**src/rtl/queue_reader.sv**
```systemverilog
// queue_reader: consumer-side controller for the 8-deep byte queue.
// Drains the queue in bursts, starting when occupancy reaches THRESHOLD or
// when a partial fill has sat idle for FLUSH_CYCLES. Each dequeued byte is
// captured and offered downstream over a valid/ready handshake.
module queue_reader #(
   parameter int THRESHOLD    = 4,
   parameter int FLUSH_CYCLES = 200
) (
   input  logic       clk_10khz,
   input  logic       reset,
   input  logic [3:0] len_in,
   input  logic [7:0] data_in,
   output logic       dequeue_out,
   output logic [7:0] out_data,
   output logic       out_valid,
   input  logic       out_ready,
   output logic [7:0] word_count,
   output logic       busy
);

   localparam logic [3:0]  THRESH    = 4'(THRESHOLD);
   localparam logic [15:0] FLUSH_MAX = 16'(FLUSH_CYCLES);
   localparam bit          FLUSH_EN  = (FLUSH_CYCLES != 0);

   typedef enum logic [1:0] {
      IDLE = 2'd0,
      REQ  = 2'd1,
      CAPT = 2'd2,
      HOLD = 2'd3
   } state_t;

   state_t      state;
   state_t      state_nxt;
   logic [15:0] flush_cnt;
   logic [15:0] flush_cnt_nxt;

   logic        queue_empty;
   logic        over_thresh;
   logic        partial;
   logic        flush_due;
   logic        start;
   logic        handshake;

   logic [7:0]  data_nxt;
   logic        valid_nxt;
   logic [7:0]  count_nxt;

   // Saturating increment; the flush timer parks at its limit instead of wrapping.
   function automatic logic [15:0] sat_inc(input logic [15:0] value,
                                           input logic [15:0] limit);
      sat_inc = (value >= limit) ? value : value + 16'd1;
   endfunction

   // Decode queue occupancy into burst start conditions.
   always_comb begin
      queue_empty = (len_in == 4'd0);
      over_thresh = (len_in >= THRESH);
      partial     = !queue_empty && !over_thresh;
      flush_due   = FLUSH_EN && !queue_empty && (flush_cnt == FLUSH_MAX);
      // A burst never starts on an empty queue, whatever the parameters.
      start       = !queue_empty && (over_thresh || flush_due);
      handshake   = out_valid && out_ready;
   end

   // Next-state logic and the single-cycle dequeue strobe.
   always_comb begin
      state_nxt   = state;
      dequeue_out = 1'b0;
      unique case (state)
         IDLE: begin
            if (start) begin
               state_nxt = REQ;
            end
         end
         REQ: begin
            dequeue_out = 1'b1;
            state_nxt   = CAPT;
         end
         CAPT: begin
            state_nxt = HOLD;
         end
         HOLD: begin
            // Keep draining while anything is left, including bytes enqueued mid-burst.
            if (handshake) begin
               state_nxt = queue_empty ? IDLE : REQ;
            end
         end
         default: begin
            state_nxt = IDLE;
         end
      endcase
   end

   // Flush timer counts idle cycles with a partial fill; anything else clears it.
   always_comb begin
      flush_cnt_nxt = 16'd0;
      if ((state == IDLE) && partial) begin
         flush_cnt_nxt = sat_inc(flush_cnt, FLUSH_MAX);
      end
   end

   // Output register updates: capture one cycle after the dequeue, release on handshake.
   always_comb begin
      data_nxt  = out_data;
      valid_nxt = out_valid;
      count_nxt = word_count;
      if (state == CAPT) begin
         data_nxt  = data_in;
         valid_nxt = 1'b1;
      end else if ((state == HOLD) && handshake) begin
         valid_nxt = 1'b0;
         count_nxt = word_count + 8'd1;
      end
   end

   // State and flush timer registers.
   always_ff @(posedge clk_10khz) begin
      if (reset) begin
         state     <= IDLE;
         flush_cnt <= 16'd0;
      end else begin
         state     <= state_nxt;
         flush_cnt <= flush_cnt_nxt;
      end
   end

   // Downstream registers; reset drops any byte still held for delivery.
   always_ff @(posedge clk_10khz) begin
      if (reset) begin
         out_data   <= 8'h00;
         out_valid  <= 1'b0;
         word_count <= 8'h00;
      end else begin
         out_data   <= data_nxt;
         out_valid  <= valid_nxt;
         word_count <= count_nxt;
      end
   end

   assign busy = (state != IDLE);

   // Structural invariants of the request/hold sequencing.
   a_no_back_to_back: assert property (@(posedge clk_10khz) disable iff (reset)
      dequeue_out |=> !dequeue_out);
   a_no_dq_while_valid: assert property (@(posedge clk_10khz) disable iff (reset)
      dequeue_out |-> !out_valid);
   a_hold_has_valid: assert property (@(posedge clk_10khz) disable iff (reset)
      (state == HOLD) |-> out_valid);

endmodule

```
**config.mk**
```make
export PLATFORM = ihp-sg13g2
export DESIGN_NAME = queue_reader
export DESIGN_NICKNAME = d
export VERILOG_FILES = /design/src/rtl/queue_reader.sv
export SDC_FILE = /design/constraint.sdc
export NUM_CORES = 1
export LEC_CHECK = 0
export BUFFER_PORTS_ARGS = -buffer_cell sg13g2_buf_2
export CORE_MARGIN = 25
export CORE_UTILIZATION = 55
export DETAILED_ROUTE_END_ITERATION = 12
export GPL_TIMING_DRIVEN = 0
export MAX_ROUTING_LAYER = Metal4
export PLACE_DENSITY = 0.81
export SETUP_SLACK_MARGIN = 0.5
export SYNTH_ARGS = -nofsm -noshare
export SYNTH_HDL_FRONTEND = slang
export SYNTH_SLANG_ARGS = --single-unit
```
**constraint.sdc**
```tcl
create_clock -name clk_10khz -period 3.8 [get_ports clk_10khz]
set_clock_uncertainty 0.2 [all_clocks]
set_input_delay 0.19 -clock clk_10khz [delete_from_list [all_inputs] [get_ports clk_10khz]]
set_output_delay 0.19 -clock clk_10khz [all_outputs]
set_load 0.005 [all_outputs]
```
**ihp-sg13g2_excerpts/config.mk**
```make
# From ihp-sg13g2/config.mk (excerpt)
# The design's config.mk overrides what is set with ?=.
export DONT_USE_CELLS += \
sg13g2_lgcp_1 \
sg13g2_sighold \
sg13g2_slgcp_1 \
sg13g2_dfrbp_2
export IO_PLACER_V ?= Metal2
export IO_PLACER_H ?= Metal3
export MIN_ROUTING_LAYER    ?= Metal2
export MAX_ROUTING_LAYER    ?= Metal5
```
**ihp-sg13g2_excerpts/tech.lef**
```lef
# From ihp-sg13g2/lef/sg13g2_tech.lef (excerpt)
LAYER Metal1
  TYPE ROUTING ;
  DIRECTION HORIZONTAL ;
  PITCH 0.42 ;
  WIDTH 0.16 ;
END Metal1
LAYER Metal2
  TYPE ROUTING ;
  DIRECTION VERTICAL ;
  PITCH 0.48 ;
  WIDTH 0.20 ;
END Metal2
LAYER Metal3
  TYPE ROUTING ;
  DIRECTION HORIZONTAL ;
  PITCH 0.42 ;
  WIDTH 0.20 ;
END Metal3
LAYER Metal4
  TYPE ROUTING ;
  DIRECTION VERTICAL ;
  PITCH 0.48 ;
  WIDTH 0.20 ;
END Metal4
LAYER Metal5
  TYPE ROUTING ;
  DIRECTION HORIZONTAL ;
  PITCH 0.42 ;
  WIDTH 0.20 ;
END Metal5
# From ihp-sg13g2/lef/sg13g2_stdcell.lef (excerpt)
SITE CoreSite
  CLASS CORE ;
  SIZE 0.48 BY 3.78 ;
END CoreSite
```
**ihp-sg13g2_excerpts/setRC.tcl**
```tcl
# From ihp-sg13g2/setRC.tcl (excerpt)
# Resistance in kohm and capacitance in pF, per um of wire. Final timing uses extracted values instead.
set_layer_rc -layer Metal2 -resistance 2.53519E-03 -capacitance 1.69121E-04
set_layer_rc -layer Metal3 -resistance 1.54329E-03 -capacitance 1.82832E-04
set_layer_rc -layer Metal4 -resistance 6.31424E-04 -capacitance 1.66454E-04
set_layer_rc -layer Metal5 -resistance 6.84051E-04 -capacitance 8.57431E-05
set_wire_rc -signal -resistance 2.07259E-03 -capacitance 1.73072E-04
set_wire_rc -clock -resistance 2.48603E-03 -capacitance 1.44812E-04
```
**ihp-sg13g2_excerpts/cells.lib**
```liberty
/* Parts of the Liberty data used for synthesis and timing (excerpt, values as in the source). It
   holds, for a selection of cell families, the type with the most instances after synthesis of run
   1. It also covers part of the worst setup path after synthesis of run 1. Some of that path's arcs
   have their delay table, in full. Everything else is left out. */
/* ihp-sg13g2/lib/sg13g2_stdcell_typ_1p20V_25C.lib */
library (sg13g2_stdcell_typ_1p20V_25C) {
  delay_model : table_lookup;
  capacitive_load_unit (1,pf);
  leakage_power_unit : "1pW";
  time_unit : "1ns";
  voltage_unit : "1V";
  nom_temperature : 25;
  nom_voltage : 1.2;
  operating_conditions (sg13g2_stdcell_typ_1p20V_25C) {
    process : 1;
    temperature : 25;
    voltage : 1.2;
  }
  lu_table_template (TIMING_DELAY_7x7ds1) {
    variable_1 : input_net_transition;
    variable_2 : total_output_net_capacitance;
  }
  cell (sg13g2_a21oi_1) {
    area : 9.072;
    cell_leakage_power : 114.477;
    pin (Y) {
      direction : "output";
      function : "!((A1*A2)+B1)";
    }
    pin (A1) {
      direction : "input";
      capacitance : 0.00301392;
      rise_capacitance : 0.00298592;
      fall_capacitance : 0.00304192;
    }
    pin (A2) {
      direction : "input";
      capacitance : 0.00304949;
      rise_capacitance : 0.00309582;
      fall_capacitance : 0.00300316;
    }
    pin (B1) {
      direction : "input";
      capacitance : 0.00287829;
      rise_capacitance : 0.0029488;
      fall_capacitance : 0.00280779;
    }
  }
  cell (sg13g2_and2_1) {
    area : 9.072;
    cell_leakage_power : 137.61;
    pin (X) {
      direction : "output";
      function : "(A*B)";
    }
    pin (A) {
      direction : "input";
      capacitance : 0.00254256;
      rise_capacitance : 0.00254437;
      fall_capacitance : 0.00254074;
    }
    pin (B) {
      direction : "input";
      capacitance : 0.00253612;
      rise_capacitance : 0.0025895;
      fall_capacitance : 0.00248274;
    }
  }
  cell (sg13g2_buf_8) {
    area : 23.5872;
    pin (X) {
      direction : "output";
      function : "A";
      timing () {
        related_pin : "A";
        timing_sense : positive_unate;
        timing_type : combinational;
        cell_rise (TIMING_DELAY_7x7ds1) {
          index_1 ("0.0186, 0.0966, 0.174, 0.3294, 0.6408, 1.263, 2.5074");
          index_2 ("0.001, 0.1872, 0.312, 0.5184, 0.864, 1.44, 2.4");
          values ( \
            "0.0558704, 0.128711, 0.172578, 0.244419, 0.365035, 0.565099, 0.898737", \
            "0.0936785, 0.167695, 0.211413, 0.283443, 0.403843, 0.604508, 0.938082", \
            "0.118276, 0.194256, 0.23788, 0.309986, 0.430223, 0.630608, 0.964049", \
            "0.153844, 0.234287, 0.277558, 0.348997, 0.468887, 0.668695, 1.00243", \
            "0.202884, 0.292883, 0.335451, 0.406911, 0.526009, 0.725633, 1.05896", \
            "0.269509, 0.377137, 0.419155, 0.489546, 0.608051, 0.806617, 1.13888", \
            "0.359444, 0.487487, 0.536873, 0.606497, 0.725066, 0.923544, 1.25452" \
          );
        }
      }
    }
    pin (A) {
      direction : "input";
      capacitance : 0.00856578;
      rise_capacitance : 0.00870885;
      fall_capacitance : 0.00842272;
    }
  }
  cell (sg13g2_dfrbpq_1) {
    area : 48.9888;
    cell_leakage_power : 510.516;
    pin (Q) {
      direction : "output";
      function : "IQ";
      timing () {
        related_pin : "CLK";
        timing_sense : non_unate;
        timing_type : rising_edge;
        cell_fall (TIMING_DELAY_7x7ds1) {
          index_1 ("0.0186, 0.0966, 0.174, 0.3294, 0.6408, 1.263, 2.5074");
          index_2 ("0.001, 0.0234, 0.039, 0.0648, 0.108, 0.18, 0.3");
          values ( \
            "0.154285, 0.209118, 0.243731, 0.300859, 0.396453, 0.555453, 0.820278", \
            "0.191894, 0.246853, 0.281603, 0.338701, 0.434144, 0.593605, 0.857955", \
            "0.217177, 0.272107, 0.306819, 0.363899, 0.459339, 0.618299, 0.883161", \
            "0.253708, 0.308658, 0.343414, 0.400468, 0.495945, 0.654813, 0.919667", \
            "0.304544, 0.359502, 0.394272, 0.451322, 0.546755, 0.705678, 0.97054", \
            "0.373717, 0.428682, 0.463415, 0.520528, 0.615938, 0.774976, 1.03977", \
            "0.460282, 0.51517, 0.549932, 0.607023, 0.702482, 0.861511, 1.12629" \
          );
        }
      }
    }
    pin (CLK) {
      direction : "input";
      capacitance : 0.00276968;
      rise_capacitance : 0.00296935;
      fall_capacitance : 0.00253673;
    }
    pin (D) {
      direction : "input";
      capacitance : 0.00141962;
      rise_capacitance : 0.00140953;
      fall_capacitance : 0.00142972;
    }
    pin (RESET_B) {
      direction : "input";
      capacitance : 0.00508666;
      rise_capacitance : 0.00509659;
      fall_capacitance : 0.00507838;
    }
    ff (IQ,IQN) {
      clear : "RESET_B'";
      clocked_on : "CLK";
      next_state : "D";
    }
  }
  cell (sg13g2_nand2_1) {
    area : 7.2576;
    cell_leakage_power : 81.2456;
    pin (Y) {
      direction : "output";
      function : "!(A*B)";
    }
    pin (A) {
      direction : "input";
      capacitance : 0.00288593;
      rise_capacitance : 0.00292764;
      fall_capacitance : 0.00284422;
    }
    pin (B) {
      direction : "input";
      capacitance : 0.00297812;
      rise_capacitance : 0.00309603;
      fall_capacitance : 0.0028602;
    }
  }
  cell (sg13g2_nor2_1) {
    area : 7.2576;
    cell_leakage_power : 82.9235;
    pin (Y) {
      direction : "output";
      function : "!(A+B)";
    }
    pin (A) {
      direction : "input";
      capacitance : 0.00304068;
      rise_capacitance : 0.00301218;
      fall_capacitance : 0.00306918;
    }
    pin (B) {
      direction : "input";
      capacitance : 0.00291906;
      rise_capacitance : 0.00299277;
      fall_capacitance : 0.00284534;
    }
  }
  cell (sg13g2_nor3_2) {
    area : 16.3296;
    pin (Y) {
      direction : "output";
      function : "!(A+B+C)";
      timing () {
        related_pin : "B";
        timing_sense : negative_unate;
        timing_type : combinational;
        cell_rise (TIMING_DELAY_7x7ds1) {
          index_1 ("0.0186, 0.0966, 0.174, 0.3294, 0.6408, 1.263, 2.5074");
          index_2 ("0.001, 0.0468, 0.078, 0.1296, 0.216, 0.36, 0.6");
          values ( \
            "0.0646975, 0.269395, 0.406645, 0.633352, 1.01275, 1.64505, 2.69874", \
            "0.0892436, 0.298488, 0.43628, 0.663492, 1.04352, 1.67575, 2.72967", \
            "0.103805, 0.324675, 0.46273, 0.689967, 1.07028, 1.70316, 2.75697", \
            "0.121817, 0.374676, 0.516109, 0.744561, 1.12484, 1.75806, 2.81241", \
            "0.144463, 0.459076, 0.61494, 0.853322, 1.23753, 1.87139, 2.92623", \
            "0.178861, 0.584793, 0.771326, 1.04058, 1.44919, 2.09473, 3.1501", \
            "0.233236, 0.762208, 1.00207, 1.33103, 1.8054, 2.50736, 3.5984" \
          );
        }
      }
    }
    pin (A) {
      direction : "input";
      capacitance : 0.00575969;
      rise_capacitance : 0.00569391;
      fall_capacitance : 0.00582547;
    }
    pin (B) {
      direction : "input";
      capacitance : 0.0057518;
      rise_capacitance : 0.00575015;
      fall_capacitance : 0.00575344;
    }
    pin (C) {
      direction : "input";
      capacitance : 0.00557185;
      rise_capacitance : 0.00574315;
      fall_capacitance : 0.00540054;
    }
  }
}
```
==> Use of the excerpt's cells after synthesis of run 1 <==
{ "synth_cells_by_type": {"columns": ["cell_type", "count", "total_area_um2"], "rows": [
  ["dfrbpq_1", 35, 1714.6],
  ["nand2_1", 23, 166.9],
  ["nor2_1", 18, 130.6],
  ["a21oi_1", 14, 127.0],
  ["and2_1", 13, 117.9],
  ["buf_8", 3, 70.8],
  ["nor3_2", 1, 16.3],
  ["other types (20)", 62, 687.7],
  ["all cells", 169, 3031.9]
]} }

==> Slew, load and delay along the worst setup path after synthesis of run 1 <==
No wires, ideal clock.
{ "synth_launch": {"path_kind": "register to register", "launch_clk_at_ns": 0.0000} }
{ "synth_path_arcs": {"columns": ["cell_type", "pins", "edge_in_out", "input_transition_ns", "fanout", "output_load_pF", "cell_delay_ns"], "rows": [
  ["dfrbpq_1", "CLK to Q", "rise to fall", 0.0000, 1, 0.0084, 0.1635],
  ["buf_8", "A to X", "fall to fall", 0.0358, 9, 0.0251, 0.0798],
  ["or4_1", "A to X", "fall to fall", 0.0255, 3, 0.0111, 0.2277],
  ["nor3_2", "B to Y", "fall to rise", 0.0678, 4, 0.0165, 0.1503],
  ["buf_8", "A to X", "rise to rise", 0.1409, 10, 0.0259, 0.1178],
  ["and2_1", "B to X", "rise to rise", 0.0320, 1, 0.0028, 0.0818],
  ["mux2_1", "A0 to X", "rise to rise", 0.0273, 1, 0.0014, 0.0830]
]} }
{ "synth_capture": {"arrival_ns": 0.9038, "required_time_ns": 3.4820, "setup_slack_ns": 2.5782} }

==> impl_results.md, run 1 <==
* Outcome: finished, final reports clean
* HPWL Detailed at 4.02 mm
* Ant. Diodes at 0
* Clock tree from TritonCTS: done
* Setup_tns at 0 ps
* Clk sinks at 35
* Register area share after synthesis at 56.6%
* CTS H-Tree Depth at 3
* Area of the multi-input gates at 1180 um^2
* Initial antenna violation count at 0
* GR Util All Layers at 6.66%
* Share of layout cells above drive strength 1 at 18.5%
* Post-route cell area at 3930 um^2
* Syn Inst Count at 169
* Synth Register Bits at 35
* Placer Congestion at 0.665
* CTS resizes at 0
* DRT Wirelength at 5.22 mm
* Port Buf Inserts at 33
* First-pass GRT wire length at 8.29 mm
* Placed inst area at 3620 um^2
* Core area at 5270 um^2
* Final Hold Fails at 0
* Die width at 124 um
* Max transition margin at 91.2%
* Area grow syn2layout at 29.5%
* Routed via count at 1301
* Clock latency on the worst-skew pair at 210 ps
* Row cnt at 19
* Sequential cell area at 1710 um^2
* CTS Buf Count at 9
* Max-fanout violation count at 0
* Detail Route Antenna Nets at 0
* Mean post-synth cell area at 17.9 um^2
* Crit path DAT at 1490 ps
* Nets at 277
* Syn. warnings at 1
* DR iter-0 viols at 35
* Drt wl/cell at 19.7 um
* Number of library cell types mapped by synthesis at 27
* Most frequent cell after synthesis: dfrbpq_1
* Gr ovfl total at 0
* Primary FF master, synth: dfrbpq_1
* Max FO, Critical Path at 8
* Static Leak at 108 nW
* Worst VDD drop at 0.00167 V
* CP Capture Type: flip-flop
* CTS max path bufs at 2
* Setup violations, final at 0
* Post-synth top area share at 56.6%
* CTS root buf: buf_4
* Worst Path Required at 3700 ps
* Unrepaired setup endpoints after global routing: false
* Pwr per Cell Area at 187 nW/um^2
* Most frequent CP cell: buf_1
* FILL cells at 223
* Slowest-stage cell, CP: dlygate4sd3_1
* Post-synth top area cell: dfrbpq_1
* Largest net degree at the start of global routing at 9
* Ports at 34
* Slew Limit Fails at 0
* Die area at 15400 um^2
* Fmax at 627 MHz
* Top cells by area, synth: dfrbpq_1 (57%), nand2_1 (5.5%), nor2_1 (4.3%)
* Synthesized cell area at 3030 um^2
* Via density at 4.91
* CP cell instances: buf_8 -> buf_1 -> nor2b_1 -> buf_1 -> nand2_1 -> a21oi_1 -> dlygate4sd3_1
* CTS clock-pin slew for the worst setup and hold paths at 40 ps
* Hold Buf Count CTS at 9
* Fin crit share at 42.0%
* Starting Density at 57.5%
* Worst-margin pin slew at 221 ps
* Drt first pass iters at 4
* Top cells by count, synth: dfrbpq_1 (35), nand2_1 (23), nor2_1 (18), a21oi_1 (14), and2_1 (13)
* Vias in the first global route at 1368
* Crit path launch type: flip-flop
* Setup bufs post-CTS at 0
* Die Height at 124 um
* Min Tclk post-route at 1590 ps
* HP Class: primary input to flip-flop
* Residual DRC at 0
* Max_cap viols at 0
* Slowest stage delay, CP at 360 ps
* Setup CP Type: flip-flop to flip-flop
* N_taps at 0
final timing paths:
kind                  from             to  slack, ps  depth (start not counted)
max               state[1]    out_data[1]       2210                          7
max reg2reg       state[1]    out_data[1]       2210                          7
min                  reset    out_data[0]         20                          3
min reg2reg  flush_cnt[10]  flush_cnt[10]         80                          1
stage by stage:
step / hold WS, ps / std cells / setup WS, ps / utilization [%] / power [mW]
global placement: 73.9 / 236 / 2500 / 67.8 / 0.559
finish: 16.1 / 265 / 2210 / 74.4 / 0.736
floorplan: 63.8 / 203 / 2580 / - / 0.542
CTS: 1.15 / 265 / 2180 / 74.4 / 0.744
detailed placement: 75.4 / 242 / 2250 / 68.7 / 0.562
global route: 14.1 / 265 / 2090 / 74.4 / 0.765
cell type report:
cell class | instances | area share [%]
inverter | 7 | 0.970
sequential | 35 | 43.7
buffer | 6 | 2.40
clock inverter | 5 | 0.693
timing repair buffer | 48 | 12.5
clock buffer | 9 | 3.33
multi-input combinational | 120 | 30.0
tie | 35 | 6.47
power breakdown:
group          total [mW]  internal (mW)  switching, mW
Clock               0.173         0.0906         0.0827
Sequential          0.512          0.508        0.00324
Combinational      0.0508         0.0255         0.0252
Total               0.736          0.625          0.111
kinds of logic after synthesis:
kind of cell,synth area share (%)
simple gates,26.8
flops,56.6
compound gates,5.80
buf+inv,4.37
xor+xnor,3.83
mux,2.39
other cells,0.239
critical path: cells and delay by family (launching register included):
family | cells | cell delay (ps)
DFF | 1 | 200
buffers and inverters | 4 | 780
AOI/OAI and AO/OA | 1 | 60
and+or+nand+nor | 2 | 250
state kept, by name (all words and copies together) (netlist names):
register    count
out_data        8
flush_cnt      16
word_count      8
out_valid       1
state           2
cells in the final DEF, fill, tap and decap left out, drive strengths merged:
cell / synthesis / layout
and2: 13 / 13
xnor2: 5 / 5
a21oi: 14 / 14
tiehi: 1 / 35
nand3: 5 / 5
nor3: 10 / 10
mux2: 4 / 4
a21o: 1 / 1
nand2b: 1 / 1
dfrbpq: 35 / 35
nand4: 3 / 3
and3: 4 / 4
inv: 7 / 12
o21ai: 4 / 4
nor4: 5 / 5
nor2b: 2 / 2
or4: 1 / 1
and4: 1 / 1
xor2: 3 / 3
or3: 3 / 3
nand2: 23 / 23
buf: 6 / 54
dlygate4sd3: 0 / 9
nor2: 18 / 18
per-layer routing:
layer	global-route usage, %	wire length (um)	part of all wire (%)
Metal2	12.8	2960	57
Metal5	-	0	0
Metal4	0	146	2.8
Metal3	7.02	2120	41
(Power assumes the default switching activity.)
==> inputs of run 2 (changes only) <==
--- a/config.mk
+++ b/config.mk
@@ -5,6 +5,7 @@
 export SDC_FILE = /design/constraint.sdc
 export NUM_CORES = 1
 export LEC_CHECK = 0
+export ABC_AREA = 1
 export BUFFER_PORTS_ARGS = -buffer_cell sg13g2_buf_2
 export CORE_MARGIN = 25
 export CORE_UTILIZATION = 55
==> constraint.sdc (replaced) <==
create_clock -name clk_10khz -period 1.5 [get_ports clk_10khz]
set_clock_uncertainty 0.2 [all_clocks]
set_input_delay 0.075 -clock clk_10khz [delete_from_list [all_inputs] [get_ports clk_10khz]]
set_output_delay 0.075 -clock clk_10khz [all_outputs]
set_load 0.005 [all_outputs]
==> run 2 against run 1 <==
  * Highest routed layer unchanged
  * Global-route usage increased by 1.8 points
  * Count of clock-buffer cells in the layout stayed put
  * Non-clock buffer count rose by 38
  * Setup slack worse by 1900 ps
  * Critical path depth unchanged
  * Power rose to 2.6 times the previous value
==> impl_results.md, run 2 <==
* Outcome: finished, final reports clean
* Port Buf Inserts at 33
* Routed via count at 1655
* Mean post-synth cell area at 16.1 um^2
* Int Pwr at 1.62 mW
* CTS Buf Count at 9
* Part of the power in registers at 67.4%
* CTS root buf: buf_4
* Post-Place Setup Slack at 158 ps
* Clock latency on the worst-skew pair at 220 ps
* Static Leak at 83.2 nW
* Min Tclk post-route at 1190 ps
* Largest regs: flush_cnt x16, out_data x8, word_count x8
* Area grow syn2layout at 52.1%
* Number of library cell types mapped by synthesis at 25
* FF-to-FF Start: state[1]
* Most frequent CP cell: nor2_2
* Core area at 5270 um^2
* Row cnt at 19
* Most common cell after layout, fill and taps aside: buf_2
* Initial antenna violation count at 0
* Post-route cell area at 4590 um^2
* Ports at 34
* Crit path DAT at 1100 ps
* Final Hold Fails at 0
* HPWL Detailed at 4.19 mm
* Nets at 336
* Via density at 5.11
* Worst setup margin at 306 ps
* Max-fanout violation count at 0
* CTS H-Tree Depth at 3
* Syn Inst Count at 187
* Non-Filler Instances at 324
* Top cells by area, synth: dfrbpq_1 (57%), nor2_1 (6.5%), a21oi_1 (5.1%)
* Crit path launch type: flip-flop
* Switch Pwr at 324 uW
* Clk sinks at 35
* Post-synth top area share at 56.9%
* Worst Path Required at 1410 ps
* Share of layout cells above drive strength 1 at 39.5%
* Slew Limit Fails at 0
* Max transition margin at 92.0%
* Sw Ratio at 16.7%
* Register area share after synthesis at 56.9%
* FILL cells at 165
* Setup_tns at 0 ps
* Max FO, Critical Path at 3
* Detail Route Antenna Nets at 0
* First-pass GRT wire length at 10.3 mm
* Most frequent cell after synthesis: dfrbpq_1
* CTS max path bufs at 2
* Max FFs per register at 16
* Biggest register: flush_cnt
* Setup CP Type: flip-flop to flip-flop
* N_taps at 0
* Vias in the first global route at 1611
* WHS at 13.3 ps
* DR iter-0 viols at 98
* CTS clock-pin slew for the worst setup and hold paths at 40 ps
* Critical path origin: state[1]
* Placed cell count at 258
* Drt first pass iters at 4
* Die Height at 124 um
* Commonest non-fill, non-tap cells in the layout: buf_2 (43), tiehi (35), dfrbpq_1 (29)
* Pwr per Cell Area at 424 nW/um^2
* Unrepaired setup endpoints after global routing: true
* Synthesized cell area at 3020 um^2
* Residual DRC at 0
* Sequential cell area at 1730 um^2
* Max_cap viols at 0
* Logic pwr share at 9.0%
* Core Util, Final at 87.0%
* HP Class: primary input to flip-flop
* Syn. warnings at 1
* Fmax at 838 MHz
* Post-synth top area cell: dfrbpq_1
* Top cells by count, synth: dfrbpq_1 (35), inv_1 (28), nor2_1 (27), a21oi_1 (17), nand2_1 (13)
* DRT Wirelength at 6.84 mm
* Primary FF master, synth: dfrbpq_1
* Fin crit share at 79.6%
* GR Util All Layers at 8.42%
* CP bufs+invs at 2
* Slowest stage delay, CP at 210 ps
* Largest net degree at the start of global routing at 9
* Synth Register Bits at 35
* Hold Crit Start: len_in[2]
* CP cell instances: nor2_2 -> inv_2 -> nor3_2 -> nor2b_2 -> buf_1 -> nand2_1 -> nor2_2
* Worst VDD drop at 0.00392 V
* Part of the power in the clock network at 23.6%
* Starting Density at 57.2%
* Clock tree from TritonCTS: done
* Placed inst area at 3680 um^2
* CP Capture Type: flip-flop
* Setup violations, final at 0
* Worst path top cell family by delay: simple AND/OR/NAND/NOR gates
* Die width at 124 um
* Final Power at 1.95 mW
* Ant. Diodes at 0
* Slowest-stage cell, CP: dfrbpq_2
* Gr ovfl total at 0
* Drt wl/cell at 21.1 um
* Die area at 15400 um^2
* Placer Congestion at 0.630
* Area of the multi-input gates at 1210 um^2
* Worst-margin pin slew at 199 ps
-- run 2: changes by cell type after synthesis, moves of 7 or more --
cell | previous run | this run
inv_1 | 7 | 28
and2_1 | 13 | 1
nand2_1 | 23 | 13
nor2_1 | 18 | 27
o21ai_1 | 4 | 11
-- run 2: power groups by stage --
stage / logic, mW / clock network, mW / registers (mW)
floorplan: 0.0527 / 0 / 1.33
finish: 0.175 / 0.460 / 1.31
global route: 0.192 / 0.510 / 1.31
detailed placement: 0.105 / 0 / 1.33
CTS: 0.146 / 0.469 / 1.31
global placement: 0.0989 / 0 / 1.33
-- run 2: cell families (layout without fill, tap and decap cells) --
logic type / count (synthesis) / count (layout) / synth area share, %
AO/OA/AOI/OAI: 28 / 28 / 8.42
flip-flops: 35 / 35 / 56.9
AND/OR/NAND/NOR: 81 / 81 / 24.4
other: 1 / 35 / 0.241
XOR/XNOR: 4 / 4 / 1.93
buffers and inverters: 38 / 141 / 8.18
-- run 2: timing repair --
action                                  4_1_cts  5_1_grt
gates resized for setup                      24       24
hold buffers                                 10        5
pin swaps                                    15       14
endpoints found under the setup margin       30       37
hold endpoints to repair                     12        1
setup buffers                                28        9
cloned                                        0        0
-- run 2: cell type report --
cell class	count	area share, %
Buffer	3	1.19
Clock buffer	9	2.85
Clock inverter	5	0.593
Inverter	35	5.14
Multi-Input combinational cell	113	26.4
Sequential cell	35	37.6
Tie cell	35	5.54
Timing Repair Buffer	89	20.6
-- run 2: path summary, 6_finish.rpt --
kind,cells past startpoint,end,slack (ps)
hold / removal,5,state[0],10
setup reg to reg,7,flush_cnt[6],310
hold reg to reg,2,flush_cnt[11],70
setup / recovery,7,flush_cnt[6],310
-- run 2: per-layer routing --
metal	up-vias	track usage, %	wire length (um)
Metal1	860	-	-
Metal3	71	8.44	2610
Metal2	724	16.8	3970
Metal4	0	0	267
Metal5	-	-	0
-- run 2: worst reg2reg max path, stage by stage, from the launching register on --
cell and delay [ps]:
dfrbpq_2 210, nor2_2 90, inv_2 50, nor3_2 90, nor2b_2 170, buf_1 130
nand2_1 80, nor2_2 60
==> inputs of run 3 (changes only) <==
==> constraint.sdc (replaced) <==
create_clock -name clk_10khz -period 1.1 [get_ports clk_10khz]
set_clock_uncertainty 0.2 [all_clocks]
set_input_delay 0.055 -clock clk_10khz [delete_from_list [all_inputs] [get_ports clk_10khz]]
set_output_delay 0.055 -clock clk_10khz [all_outputs]
set_load 0.005 [all_outputs]
==> run 3 against run 2 <==
  * The flow now finishes with violations (hold timing, setup timing)
  * Final cell count increased by 7.1%
  * First-iteration DRC count grew to 3.0 times the previous value
  * Fmax down 13%
  * Power rose by 46%
  * Combinational power increased by 91%
==> impl_results.md, run 3 (synthesis results as in run 2) <==
* Outcome: finished with violations
* Failing checks: hold timing, setup timing
* Clock latency on the worst-skew pair at 230 ps
* Routed via count at 2092
* Share of layout cells above drive strength 1 at 50.4%
* GR Util All Layers at 9.59%
* WHS at -212 ps
* Non-Filler Instances at 347
* Vias in the first global route at 1701
* Crit path to: flush_cnt[1]
* Post-route cell area at 5070 um^2
* Final Hold Fails at 11
* Crit path DAT at 1290 ps
* HPWL Detailed at 4.30 mm
* DR iter-0 viols at 292
* Crit path launch type: flip-flop
* Clk sinks at 35
* Setup slack, reg-to-reg at -270 ps
* Max FFs per register at 16
* Max FO, Critical Path at 4
* Max transition margin at 90.8%
* CTS root buf: buf_4
* Core Util, Final at 96.1%
* FF-to-FF Start: flush_cnt[5]
* Max_cap viols at 0
* Clock tree from TritonCTS: done
* Min Tclk post-route at 1370 ps
* Max-fanout violation count at 0
* Setup CP Type: flip-flop to flip-flop
* Worst reg2reg path depth at 8
* Nets at 357
* Pwr per Cell Area at 560 nW/um^2
* Hold Crit Start: data_in[7]
* Commonest non-fill, non-tap cells in the layout: buf_1 (51), buf_2 (37), tiehi (35)
* Area grow syn2layout at 68.2%
* Unrepaired setup endpoints after global routing: true
* Gr ovfl total at 0
* Die width at 124 um
* Post-Place Setup Slack at -255 ps
* Reg2reg end: flush_cnt[1]
* Core area at 5270 um^2
* N_taps at 0
* Die Height at 124 um
* Port Buf Inserts at 33
* CTS max path bufs at 2
* Placed inst area at 3730 um^2
* Worst VDD drop at 0.00841 V
* Fmax at 728 MHz
* Die area at 15400 um^2
* Largest net degree at the start of global routing at 9
* Ant. Diodes at 0
* Largest regs: flush_cnt x16, out_data x8, word_count x8
* Worst setup margin at -273 ps
* Fin crit share at 125%
* Placed cell count at 258
* Drt wl/cell at 31.2 um
* Row cnt at 19
* Slew Limit Fails at 0
* Ports at 34
* CTS Buf Count at 9
* Most common cell after layout, fill and taps aside: buf_1
* DRT Wirelength at 10.8 mm
* Via density at 6.03
* Final Power at 2.84 mW
* HP Class: primary input to flip-flop
* Placer Congestion at 0.642
* Residual DRC at 0
* Detail Route Antenna Nets at 0
* Static Leak at 77.1 nW
* Critical path origin: flush_cnt[5]
* Drt first pass iters at 4
* Worst-margin pin slew at 230 ps
* Setup_tns at -4190 ps
* Worst Path Required at 1010 ps
* Biggest register: flush_cnt
* CP Capture Type: flip-flop
* Initial antenna violation count at 0
* Starting Density at 57.2%
* Setup violations, final at 28
* CTS clock-pin slew for the worst setup and hold paths at 50 ps
* CTS H-Tree Depth at 3
* First-pass GRT wire length at 11.6 mm
## run 3: how the worst min path moves through the flow
stage	slack (ps)	to	cells after the start
2_1_floorplan	-50	out_data[7]	2
6_report	-210	out_data[7]	3
4_1_cts	-210	out_data[7]	3
5_1_grt	-220	out_data[7]	3
3_3_place_gp	20	out_data[7]	3
3_5_place_dp	30	out_data[7]	3
## run 3: repair_timing
| item | 4_1_cts | 5_1_grt |
|---|---|---|
| setup buffers | 55 | 18 |
| endpoints found under the hold margin | 20 | 11 |
| gates resized for setup | 64 | 46 |
| setup endpoints to repair | 54 | 54 |
| gates cloned | 0 | 0 |
| pin swaps | 24 | 23 |
## run 3: layer usage
metal / GRT usage, % / up-vias / routed length, um
Metal3: 9.35 / 204 / 3950
Metal2: 19.3 / 984 / 5410
Metal5: - / - / 0
Metal1: - / 904 / -
Metal4: 0.149 / 0 / 1480
## run 3: where the power goes
group / switching, mW / internal [mW]
Combinational: 0.153 / 0.181
Sequential: 0.0224 / 1.78
Clock: 0.372 / 0.335
## run 3: final cells by class
cell class,instances,area (um^2)
plain buffers,3,54.4
clock buffers,11,145
clock inverters,5,27.2
fillers,79,203
inverters,35,241
multi-input cells,113,1280
flip-flops and latches,35,1760
tie cells,35,254
repair buffers,110,1320
## run 3: worst max-delay path: stages (launching register included)
cell,delay [ps]
dfrbpq_2,190
inv_1,40
nand2_1,100
o21ai_1,220
nand2_2,180
buf_8,120
buf_2,80
a21oi_2,60
nor3_2,40
